[src/rtl/uart_tx_byte_if.sv]
// rtl/uart_tx_byte_if.sv - byte handshake between the I/O block and the UART transmitter
interface uart_tx_byte_if;
   logic [7:0] data_in;
   logic       data_valid;
   logic       data_ready;

   modport master (output data_in, output data_valid, input data_ready);
   modport slave  (input data_in, input data_valid, output data_ready);
endinterface

[src/rtl/uart_tx_byte.sv]
// rtl/uart_tx_byte.sv - UART frame transmitter: start, 8 data LSB first, optional even parity, one stop
module uart_tx_byte #(
   parameter int unsigned CLKS_PER_BIT = 434,
   parameter bit          PARITY_EN    = 1'b0
) (
   input  logic           clk,
   input  logic           rst_n,
   uart_tx_byte_if.slave  bus,
   output logic           tx,
   output logic           busy
);
   localparam int unsigned CW = (CLKS_PER_BIT > 1) ? $clog2(CLKS_PER_BIT) : 1;
   localparam logic [CW-1:0] LAST = CW'(CLKS_PER_BIT - 1);

   typedef enum logic [2:0] {IDLE, START, DATA, PARITY, STOP} state_t;

   state_t          state_q, state_d;
   logic [CW-1:0]   cnt_q, cnt_d;
   logic [2:0]      bit_q, bit_d;
   logic [7:0]      shift_q, shift_d;
   logic            par_q, par_d;
   logic            tx_q, tx_d;
   logic            at_last;

   assign at_last        = (cnt_q == LAST);
   assign bus.data_ready = (state_q == IDLE);
   assign busy           = (state_q != IDLE);
   assign tx             = tx_q;

   always_ff @(posedge clk or negedge rst_n) begin
      if (!rst_n) begin
         state_q <= IDLE;
         cnt_q   <= '0;
         bit_q   <= '0;
         shift_q <= '0;
         par_q   <= 1'b0;
         tx_q    <= 1'b1;
      end else begin
         state_q <= state_d;
         cnt_q   <= cnt_d;
         bit_q   <= bit_d;
         shift_q <= shift_d;
         par_q   <= par_d;
         tx_q    <= tx_d;
      end
   end

   always_comb begin
      state_d = state_q;
      cnt_d   = cnt_q;
      bit_d   = bit_q;
      shift_d = shift_q;
      par_d   = par_q;
      tx_d    = tx_q;

      if (state_q != IDLE) begin
         cnt_d = at_last ? '0 : cnt_q + 1'b1;
      end

      unique case (state_q)
         IDLE: begin
            tx_d = 1'b1;
            if (bus.data_valid) begin
               // parity is captured here because the shift register is consumed bit by bit
               shift_d = bus.data_in;
               par_d   = ^bus.data_in;
               cnt_d   = '0;
               bit_d   = '0;
               state_d = START;
               tx_d    = 1'b0;
            end
         end
         START: begin
            if (at_last) begin
               state_d = DATA;
               tx_d    = shift_q[0];
            end
         end
         DATA: begin
            if (at_last) begin
               shift_d = shift_q >> 1;
               bit_d   = bit_q + 3'd1;
               if (bit_q == 3'd7) begin
                  state_d = PARITY_EN ? PARITY : STOP;
                  tx_d    = PARITY_EN ? par_q : 1'b1;
               end else begin
                  tx_d = shift_q[1];
               end
            end
         end
         PARITY: begin
            if (at_last) begin
               state_d = STOP;
               tx_d    = 1'b1;
            end
         end
         STOP: begin
            tx_d = 1'b1;
            if (at_last) begin
               state_d = IDLE;
            end
         end
         default: begin
            state_d = IDLE;
            tx_d    = 1'b1;
         end
      endcase
   end
endmodule
[src/flat_wrapper.sv]
// flat-port wrapper written by rule: the top's interface ports become plain ports
module uart_tx_byte_flat 
#(
   parameter int unsigned CLKS_PER_BIT = 434,
   parameter bit          PARITY_EN    = 1'b0
)
  (clk, rst_n, tx, busy, bus_data_in, bus_data_valid, bus_data_ready);
  uart_tx_byte_if bus_i ();
  input  logic clk;
  input  logic rst_n;
  output logic tx;
  output logic busy;
  input wire logic [$bits(bus_i.data_in)-1:0] bus_data_in;
  input wire logic [$bits(bus_i.data_valid)-1:0] bus_data_valid;
  output wire logic [$bits(bus_i.data_ready)-1:0] bus_data_ready;
  assign bus_i.data_in = bus_data_in;
  assign bus_i.data_valid = bus_data_valid;
  assign bus_data_ready = bus_i.data_ready;
  uart_tx_byte #(.CLKS_PER_BIT(CLKS_PER_BIT), .PARITY_EN(PARITY_EN)) u_core (.clk(clk), .rst_n(rst_n), .bus(bus_i), .tx(tx), .busy(busy));
endmodule
[config.mk]
export PLATFORM = ihp-sg13g2
export DESIGN_NAME = uart_tx_byte_flat
export DESIGN_NICKNAME = d
export VERILOG_FILES = /design/src/rtl/uart_tx_byte_if.sv /design/src/rtl/uart_tx_byte.sv /design/src/flat_wrapper.sv
export SDC_FILE = /design/constraint.sdc
export NUM_CORES = 1
export LEC_CHECK = 0
export ABC_AREA = 1
export BUFFER_PORTS_ARGS = -buffer_cell sg13g2_buf_2
export CORE_UTILIZATION = 35
export CTS_CLUSTER_DIAMETER = 50
export DETAILED_ROUTE_END_ITERATION = 8
export GPL_ROUTABILITY_DRIVEN = 0
export GPL_TIMING_DRIVEN = 0
export PLACE_DENSITY = 0.6
export SLEW_MARGIN = 40
export SYNTH_ARGS = -nofsm -noshare
export SYNTH_HDL_FRONTEND = slang
export SYNTH_SLANG_ARGS = --single-unit
export TNS_END_PERCENT = 10
[constraint.sdc]
create_clock -name clk -period 1.3 [get_ports clk]
set_clock_uncertainty 0.15 [all_clocks]
set_input_delay 0.13 -clock clk [delete_from_list [all_inputs] [get_ports clk]]
set_output_delay 0.13 -clock clk [all_outputs]
set_load 0.02 [all_outputs]
==> results.json, run 1 <==
{
  "drtPass1Iterations": 4,
  "synth.most_common_cell": "nand2_1",
  "start_util": 0.3605,
  "fill_cells": 414,
  "routedWlPerCell_microns": 21.01,
  "rows": 21,
  "netlist_top_cells_count": "32 x nand2_1, 26 x inv_1, 24 x dfrbpq_1, 24 x nor2_1, 16 x a21oi_1",
  "ys_seq_elements": 24,
  "period_needed_ns": 1.194,
  "rr_worst_depth": 7,
  "cts_tree": "done",
  "fin_area_sq_mm": 0.002758,
  "cap_violations": 0,
  "synth.distinct_cells": 17,
  "critPathKind": "reg -> reg",
  "drive_above_1_share": 0.2039,
  "cts_buffers": 5,
  "hold_path_class": "in -> reg",
  "syn_nets": 178,
  "rsz0062_at_grt": "false",
  "syn-cell-area_sq_mm": 0.002308,
  "crit_slowest_cell": "dfrbpq_2",
  "cts_buffer_depth": 2,
  "clock.fmax_ghz": 0.8378,
  "finalSetupViolations": 0,
  "htree_levels": 2,
  "rrSetupSlack_ns": 0.11,
  "r2r-start": "u_core.state_q[2]",
  "antennaDiodeCount": 0,
  "grt_pass1_wl_microns": 7178,
  "startpoint": "u_core.state_q[2]",
  "drt_iter0_drc": 51,
  "cts_root_buf": "buf_4",
  "tap_cells": 0,
  "worst_pin_slew_ns": 0.2349,
  "slowest_delay_ns": 0.23,
  "clkSlewWorstSetupHoldPaths_ns": 0.05,
  "nets": 219,
  "synthTopCellsByArea": "dfrbpq_1 51%, nand2_1 10%, nor2_1 7.5%, a21oi_1 6.3%, inv_1 6.1%",
  "hold_violations": 0,
  "die-height_microns": 116.2,
  "antenna_found_initial": 0,
  "syn_area_per_cell_sq_um": 13.82,
  "ys_seq_area_frac": 0.5094,
  "wirelength_microns": 4329,
  "r2r-end": "u_core.cnt_q[8]",
  "ys.warnings.count": 1,
  "dp_hpwl_microns": 3213,
  "drv_fanout": 0,
  "p_leak_nw": 237.6,
  "crit_end": "u_core.cnt_q[8]",
  "io_buffers": 13,
  "ioPinCount": 14,
  "crit_fanout": 7,
  "overflow": 0,
  "start_kind": "flop",
  "floorplan.core_area_sq_mm": 0.006401,
  "fin_ws_ns": 0.1065,
  "p_total_mw": 2.622,
  "vdd_ir_drop_max_mv": 4.769,
  "worstPathArrival_ns": 1.12,
  "cts.sinks": 24,
  "synthDominantCellAreaShare": 0.5094,
  "cp-end-kind": "flop",
  "powerDensity_mw_per_mm2": 950.8,
  "period_share": 0.9181,
  "syn_inst": 167,
  "first_global_vias": 1211,
  "status": "finished, final reports clean",
  "slew_viol_final": 0,
  "synthFlopType": "dfrbpq_1",
  "detail-route-antenna-nets": 0,
  "slew_headroom": 0.9063,
  "clkLatencyLatePin_ns": 0.19,
  "die_width_microns": 116.2,
  "cp.required_ns": 1.23,
  "grt_max_degree": 9,
  "die_area_sq_mm": 0.01350,
  "via_count": 1197,
  "syn_to_final_growth_pct": 19.50,
  "drc": 0,
  "routed_via_density": 5.811,
  "dp_slack_ns": -0.4142,
  "path_cells": "inv_1 > nand2_2 > buf_1 > nand3_1 > nor2_2 > nand3b_1 > nand2_1",
  "synth_top_area_cell": "dfrbpq_1",
  "placed_area_sq_mm": 0.002477,
  "grt_use_total": 0.04683
}
layer usage:
metal,track usage,routed length [microns]
Metal2,0.1261,2386
Metal3,0.06892,1812
Metal4,0,130
Metal5,0,0
sequential cells by signal (all words and copies together) (netlist names):
signal,flops
u_core.cnt_q,9
u_core.tx,1
u_core.shift_q,8
u_core.state_q,3
u_core.bit_q,3
layout by cell type (no fill, tap or decap), types with 2 or more instances in the layout:
cell	n
nand2_1	28
inv_1	24
dfrbpq_1	21
nor2_1	20
buf_1	17
a21oi_1	16
o21ai_1	14
nand3_1	13
buf_2	13
nand2_2	7
buf_4	6
nor2_2	4
buf_8	4
inv_2	3
nand2b_1	3
nor3_1	3
dfrbpq_2	3
nand3b_1	2
cells by family (layout without fill, tap and decap cells):
| logic type | Yosys count | count (layout) | share of synthesized area |
|---|---|---|---|
| AND/OR/NAND/NOR | 84 | 84 | 0.2948 |
| AO/OA/AOI/OAI | 30 | 30 | 0.1179 |
| buffers and inverters | 29 | 68 | 0.07783 |
| flip-flops | 24 | 24 | 0.5094 |
through the flow:
stage	cells	util	TNS [ns]	hold slack, ns
global placement	180	0.3790	-0.07912	0.1231
global route	206	0.4308	0	0.02548
finish	206	0.4308	0	0.02758
floorplan	167	-	0	0.07701
detailed placement	187	0.3869	-3.582	0.1240
CTS	204	0.4184	-0.01105	0.01985
critical path: cells and delay by family, from the launching register on:
family | cells | cell delay (ns)
and+or+nand+nor | 5 | 0.48
DFF | 1 | 0.23
buffers and inverters | 2 | 0.22
where the power goes:
group	switching [mW]	internal, mW
registers	0.0940	1.36
logic	0.508	0.362
clock network	0.160	0.142
total	0.762	1.86
worst min path at each step:
stage	slack, ns	cells after the start	from	endpoint
2_1_floorplan	0.08	0	rst_n	u_core.bit_q[0]
3_3_place_gp	0.12	2	u_core.cnt_q[5]	u_core.cnt_q[5]
3_5_place_dp	0.12	2	u_core.cnt_q[5]	u_core.cnt_q[5]
4_1_cts	0.02	3	bus_data_in[0]	u_core.shift_q[0]
5_1_grt	0.03	3	bus_data_in[0]	u_core.shift_q[0]
6_report	0.03	3	bus_data_in[0]	u_core.shift_q[0]
area by class of cell:
type | instances | area [sq um] | area share
buffer | 2 | 30.84 | 0.01118
clock buffer | 5 | 72.58 | 0.02632
inverter | 27 | 152.4 | 0.05526
multi-input combinational | 114 | 985.2 | 0.3572
sequential | 24 | 1181 | 0.4283
timing repair buffer | 34 | 335.7 | 0.1217
timing repair:
| action | CTS | global route |
|---|---|---|
| gates resized for setup | 11 | 14 |
| cloned | 0 | 0 |
| setup endpoints to repair | 11 | 20 |
| pin swaps | 4 | 6 |
| setup buffers | 11 | 5 |
| endpoints found under the hold margin | 1 | 0 |
| hold buffers | 1 | 0 |
Power figures use the tool's default switching activity.
==> inputs of run 2 (changes only) <==
ABC_AREA = unset   (was 1)
==> run 2 against run 1 <==
Against the previous run:
- sequential power down 8%
- fmax down 2.7%
- clock power down 2%
- die area up 0.54%
- combinational power down 66%
- global-route usage down 0.39 points
- synthesized cell count down 21%
- final cell count down 20%
- via count down 13%
- sequential cell count unchanged
- register-to-register slack worse by 0.03 ns
==> results.json, run 2 <==
{
  "status": "finished, final reports clean",
  "final_cell_mix": "18 x buf_2, 18 x dfrbpq_1, 17 x o21ai_1, 13 x mux2_1, 10 x nand2_1",
  "crit_family": "simple AND/OR/NAND/NOR gates",
  "cap_violations": 0,
  "drtPass1Iterations": 4,
  "syn_nets": 143,
  "die_area_sq_mm": 0.01358,
  "grtUsagemetal3": 0.06451,
  "synth.most_common_cell": "dfrbpq_1",
  "floorplan.core_area_sq_mm": 0.006439,
  "slowest_delay_ns": 0.24,
  "cts_tree": "done",
  "largestRegisters": "u_core.cnt_q x9, u_core.shift_q x8",
  "p_leak_nw": 245.4,
  "grt_max_degree": 9,
  "synth_top_area_cell": "dfrbpq_1",
  "drv_fanout": 0,
  "finalSetupViolations": 0,
  "slew_viol_final": 0,
  "fin_ws_ns": 0.07286,
  "p_total_mw": 1.926,
  "synthTopCellsByArea": "dfrbpq_1 51%, mux2_1 10%, o21ai_1 6.6%, nand2b_1 3.9%, nand2_1 3.1%",
  "clkLatencyLatePin_ns": 0.19,
  "syn-cell-area_sq_mm": 0.002326,
  "netlist_top_cells_count": "24 x dfrbpq_1, 17 x o21ai_1, 13 x mux2_1",
  "clock.fmax_ghz": 0.8149,
  "io_buffers": 13,
  "antennaDiodeCount": 0,
  "drt_iter0_drc": 79,
  "slew_headroom": 0.9046,
  "die_width_microns": 116.5,
  "powerDensity_mw_per_mm2": 714.3,
  "first_global_vias": 1089,
  "ys_seq_elements": 24,
  "cp-end-kind": "flop",
  "crit_slowest_cell": "dfrbpq_1",
  "cts_buffers": 5,
  "drive_above_1_share": 0.2667,
  "rows": 21,
  "rsz0062_at_grt": "false",
  "antenna_found_initial": 0,
  "drc": 0,
  "tap_cells": 0,
  "hold_violations": 0,
  "ys.warnings.count": 1,
  "start_kind": "flop",
  "cp.required_ns": 1.23,
  "syn_area_per_cell_sq_um": 17.62,
  "synthFlopType": "dfrbpq_1",
  "syn_to_final_growth_pct": 15.91,
  "dp_cells": 153,
  "detail-route-antenna-nets": 0,
  "grt_pass1_wl_microns": 6523,
  "routed_via_density": 6.327,
  "metal2_usage": 0.1140,
  "dp_slack_ns": -0.1494,
  "critPathKind": "reg -> reg",
  "via_count": 1044,
  "synthDominantCellAreaShare": 0.5055,
  "cp.buffers_inverters": 1,
  "vdd_ir_drop_max_mv": 3.085,
  "ioPinCount": 14,
  "routedWlPerCell_microns": 24.50,
  "htree_levels": 2,
  "worstPathArrival_ns": 1.16,
  "period_needed_ns": 1.227,
  "hold_path_class": "in -> reg",
  "largest_reg_flops": 9,
  "dp_hpwl_microns": 2994,
  "synth.distinct_cells": 29,
  "syn_inst": 132,
  "period_share": 0.9440,
  "cts_root_buf": "buf_4",
  "nets": 178,
  "wirelength_microns": 4042,
  "max_flop_register": "u_core.cnt_q",
  "overflow": 0,
  "busiest_layer": "Metal2",
  "grt_use_total": 0.04295,
  "die-height_microns": 116.5,
  "start_util": 0.3612,
  "crit_fanout": 5,
  "cts_buffer_depth": 2,
  "ys_seq_area_frac": 0.5055,
  "clkSlewWorstSetupHoldPaths_ns": 0.04,
  "final_cells": 165,
  "worst_pin_slew_ns": 0.2393,
  "use_metal4": 0,
  "cts.sinks": 24,
  "path_cells": "and4_1 > nand4_1 > buf_4 > nand2b_1 > a21oi_1 > a21o_1"
}
run 2: cell count changes after synthesis, sizes merged, moves of 6 or more:
| cell | before | now |
|---|---|---|
| nand2 | 35 | 11 |
| a21oi | 16 | 8 |
| nand2b | 3 | 11 |
| inv | 27 | 4 |
| mux2 | 0 | 13 |
| nand3 | 13 | 7 |
| nor2 | 24 | 11 |
run 2: cell type report:
cell class | instances | area [sq um]
Sequential cell | 24 | 1187
Clock buffer | 5 | 72.58
Fill cell | 405 | 3743
Inverter | 4 | 23.59
Timing Repair Buffer | 28 | 264.9
Buffer | 3 | 41.73
Multi-Input combinational cell | 101 | 1107
run 2: path summary, 6_finish.rpt:
| kind | startpoint | end | slack, ns | cells past startpoint |
|---|---|---|---|---|
| setup / recovery | u_core.cnt_q[3] | u_core.cnt_q[7] | 0.07 | 6 |
| hold / removal | bus_data_valid | u_core.state_q[0] | 0.02 | 3 |
| setup reg to reg | u_core.cnt_q[3] | u_core.cnt_q[7] | 0.07 | 6 |
| hold reg to reg | u_core.shift_q[0] | u_core.shift_q[0] | 0.15 | 2 |
| max in group asynchronous | rst_n | u_core.bit_q[1] | 0.39 | 4 |
| min in group asynchronous | rst_n | u_core.state_q[0] | 0.06 | 2 |
run 2: cells by family (layout without fill, tap and decap cells):
logic type	Yosys count	count (layout)	share of synthesized area
compound gates	33	33	0.1419
xor+xnor	1	1	0.006241
flops	24	24	0.5055
buf+inv	7	40	0.02808
simple gates	54	54	0.2169
mux	13	13	0.1014
run 2: tightest hold or removal path: cells and delay by family:
| family | cells | cell delay (ns) |
|---|---|---|
| buf+inv | 1 | 0.08 |
| compound gates | 1 | 0.08 |
| simple gates | 1 | 0.04 |
run 2: through the flow:
step | TNS (ns) | utilization | hold slack, ns | cell area (sq um)
2_1_floorplan | 0 | - | 0.07701 | 2326
3_3_place_gp | 0 | 0.3795 | 0.1343 | 2444
3_5_place_dp | -1.140 | 0.3886 | 0.1369 | 2502
4_1_cts | 0 | 0.4100 | 0.01485 | 2640
5_1_grt | 0 | 0.4187 | 0.01682 | 2696
6_report | 0 | 0.4187 | 0.01965 | 2696
run 2: report_power, final:
group	switching, mW	internal (mW)	total, mW
combinational	0.140	0.160	0.299
sequential	0.103	1.23	1.33
clock	0.154	0.142	0.296
total	0.396	1.53	1.93
run 2: timing repair:
item / 4_1_cts / 5_1_grt
pin swaps: 2 / 3
resized for setup: 5 / 9
hold buffers: 2 / 0
endpoints found under the hold margin: 2 / 0
endpoints found under the setup margin: 9 / 15
setup buffers: 2 / 3
run 2: metal layers:
| metal | up-vias | part of all wire | routed length [microns] |
|---|---|---|---|
| Metal5 | - | 0 | 0 |
| Metal4 | 0 | 0.016 | 65 |
| Metal2 | 477 | 0.56 | 2261 |
| Metal1 | 553 | - | - |
| Metal3 | 14 | 0.42 | 1715 |
==> inputs of run 3 (changes only) <==
REMOVE_ABC_BUFFERS = 1   (was unset)
==> run 3 against run 2 <==
Against the previous run:
- final area decreased by 2.0%
- sequential cell count unchanged
- critical endpoint unchanged
- fmax fell by 1.8%
- worst hold slack worse by 0.0069 ns
- die area is the same
- global-route usage fell by 0.19 points
- final cell count is 2.4% lower
- combinational power decreased by 2%
- largest cell class unchanged
- non-clock buffer count decreased by 4
- critical path depth unchanged
- wire length is 1.1% lower
- register-to-register slack got worse by 0.02 ns
==> results.json, run 3 (synthesis gave the netlist of run 2 again) <==
{
  "drc": 0,
  "cap_violations": 0,
  "tap_cells": 0,
  "critPathKind": "reg -> reg",
  "rr_worst_depth": 6,
  "ioPinCount": 14,
  "cts_root_buf": "buf_4",
  "slew_viol_final": 0,
  "status": "finished, final reports clean",
  "die_area_sq_mm": 0.01358,
  "max_flop_register": "u_core.cnt_q",
  "r2r-start": "u_core.cnt_q[0]",
  "drt_iter0_drc": 40,
  "syn_to_final_growth_pct": 13.65,
  "start_util": 0.3612,
  "die_width_microns": 116.5,
  "cp.required_ns": 1.23,
  "hold_violations": 0,
  "fill_cells": 422,
  "drive_above_1_share": 0.2360,
  "period_needed_ns": 1.249,
  "slew_headroom": 0.8996,
  "vdd_ir_drop_max_mv": 9.558,
  "min_from": "bus_data_valid",
  "worst_pin_slew_ns": 0.2518,
  "clock.fmax_ghz": 0.8006,
  "cp-end-kind": "flop",
  "crit_fanout": 7,
  "routedWlPerCell_microns": 24.84,
  "grt_use_total": 0.04101,
  "r2r-end": "u_core.cnt_q[7]",
  "die-height_microns": 116.5,
  "cts.sinks": 24,
  "drv_fanout": 0,
  "floorplan.core_area_sq_mm": 0.006439,
  "hold_path_class": "in -> reg",
  "clkLatencyLatePin_ns": 0.19,
  "finalSetupViolations": 0,
  "worstPathArrival_ns": 1.18,
  "grt_pass1_wl_microns": 6213,
  "antennaDiodeCount": 0,
  "detail-route-antenna-nets": 0,
  "fin_area_sq_mm": 0.002644,
  "io_buffers": 13,
  "wirelength_microns": 3999,
  "clkSlewWorstSetupHoldPaths_ns": 0.04,
  "powerDensity_mw_per_mm2": 721.9,
  "cts_tree": "done",
  "via_count": 1022,
  "period_share": 0.9608,
  "cts_buffers": 5,
  "grt_max_degree": 9,
  "p_total_mw": 1.908,
  "hold-path-endpoint": "u_core.state_q[0]",
  "final.setup.tns_ns": 0,
  "start_kind": "flop",
  "rsz0062_at_grt": "true",
  "overflow": 0,
  "largest_reg_flops": 9,
  "drtPass1Iterations": 4,
  "rrSetupSlack_ns": 0.05,
  "final_cell_mix": "20 x dfrbpq_1, 17 x o21ai_1, 16 x buf_2, 13 x mux2_1",
  "p_leak_nw": 245.6,
  "nets": 174,
  "first_global_vias": 1021,
  "antenna_found_initial": 0,
  "dp_hpwl_microns": 2981,
  "placed_area_sq_mm": 0.002460,
  "final_common_cell": "dfrbpq_1",
  "holdPathStages": 3,
  "largestRegisters": "u_core.cnt_q x9, u_core.shift_q x8",
  "routed_via_density": 6.348,
  "rows": 21,
  "htree_levels": 2,
  "cts_buffer_depth": 2
}
[run 3: worst max path at each step]
stage / startpoint / to / slack [ns]
4_1_cts: u_core.cnt_q[0] / u_core.cnt_q[7] / 0.006
3_3_place_gp: u_core.state_q[0] / u_core.shift_q[6] / -0.09
5_1_grt: u_core.state_q[0] / u_core.bit_q[2] / -0.02
6_report: u_core.cnt_q[0] / u_core.cnt_q[7] / 0.05
3_5_place_dp: u_core.state_q[0] / u_core.bit_q[2] / -0.05
2_1_floorplan: u_core.state_q[0] / u_core.shift_q[1] / -0.0007
[run 3: worst max-delay path, stage by stage, from the launching register on]
cell and delay, ns:
dfrbpq_1 0.25, and4_2 0.23, nand4_1 0.10, buf_2 0.11
nand2b_1 0.10, a21oi_1 0.10, a21o_1 0.09
[run 3: area by class of cell]
cell class              instances  area (sq um)  area share
flip-flops and latches         24          1183      0.4475
multi-input cells             101          1098      0.4152
inverters                       4         23.59    0.008922
clock buffers                   5         72.58     0.02745
repair buffers                 27         266.7      0.1009
[run 3: routing by layer]
| layer | wire (microns) | track usage |
|---|---|---|
| Metal4 | 34 | 0 |
| Metal3 | 1653 | 0.06140 |
| Metal2 | 2310 | 0.1091 |
| Metal5 | 0 | 0 |
[run 3: metrics by stage]
stage | worst slack [ns] | hold WS [ns] | instances | util
finish | 0.05097 | 0.01275 | 161 | 0.4105
global route | -0.01927 | 0.01385 | 161 | 0.4105
global placement | -0.09472 | 0.1327 | 142 | 0.3731
detailed placement | -0.04972 | 0.1387 | 150 | 0.3821
floorplan | -0.0007074 | 0.07701 | 129 | -
CTS | 0.006468 | 0.001222 | 157 | 0.4001
[run 3: what timing repair did]
action	in CTS	in global routing
pin swaps	0	3
hold endpoints to repair	2	0
hold buffers	2	0
gates resized for setup	4	8
cloned	0	0
endpoints found under the setup margin	11	15
setup buffers	0	4
[run 3: report_power, final]
group | total (mW) | switching, mW | internal [mW]
registers | 1.32 | 0.0989 | 1.22
clock network | 0.295 | 0.153 | 0.142
logic | 0.292 | 0.139 | 0.153
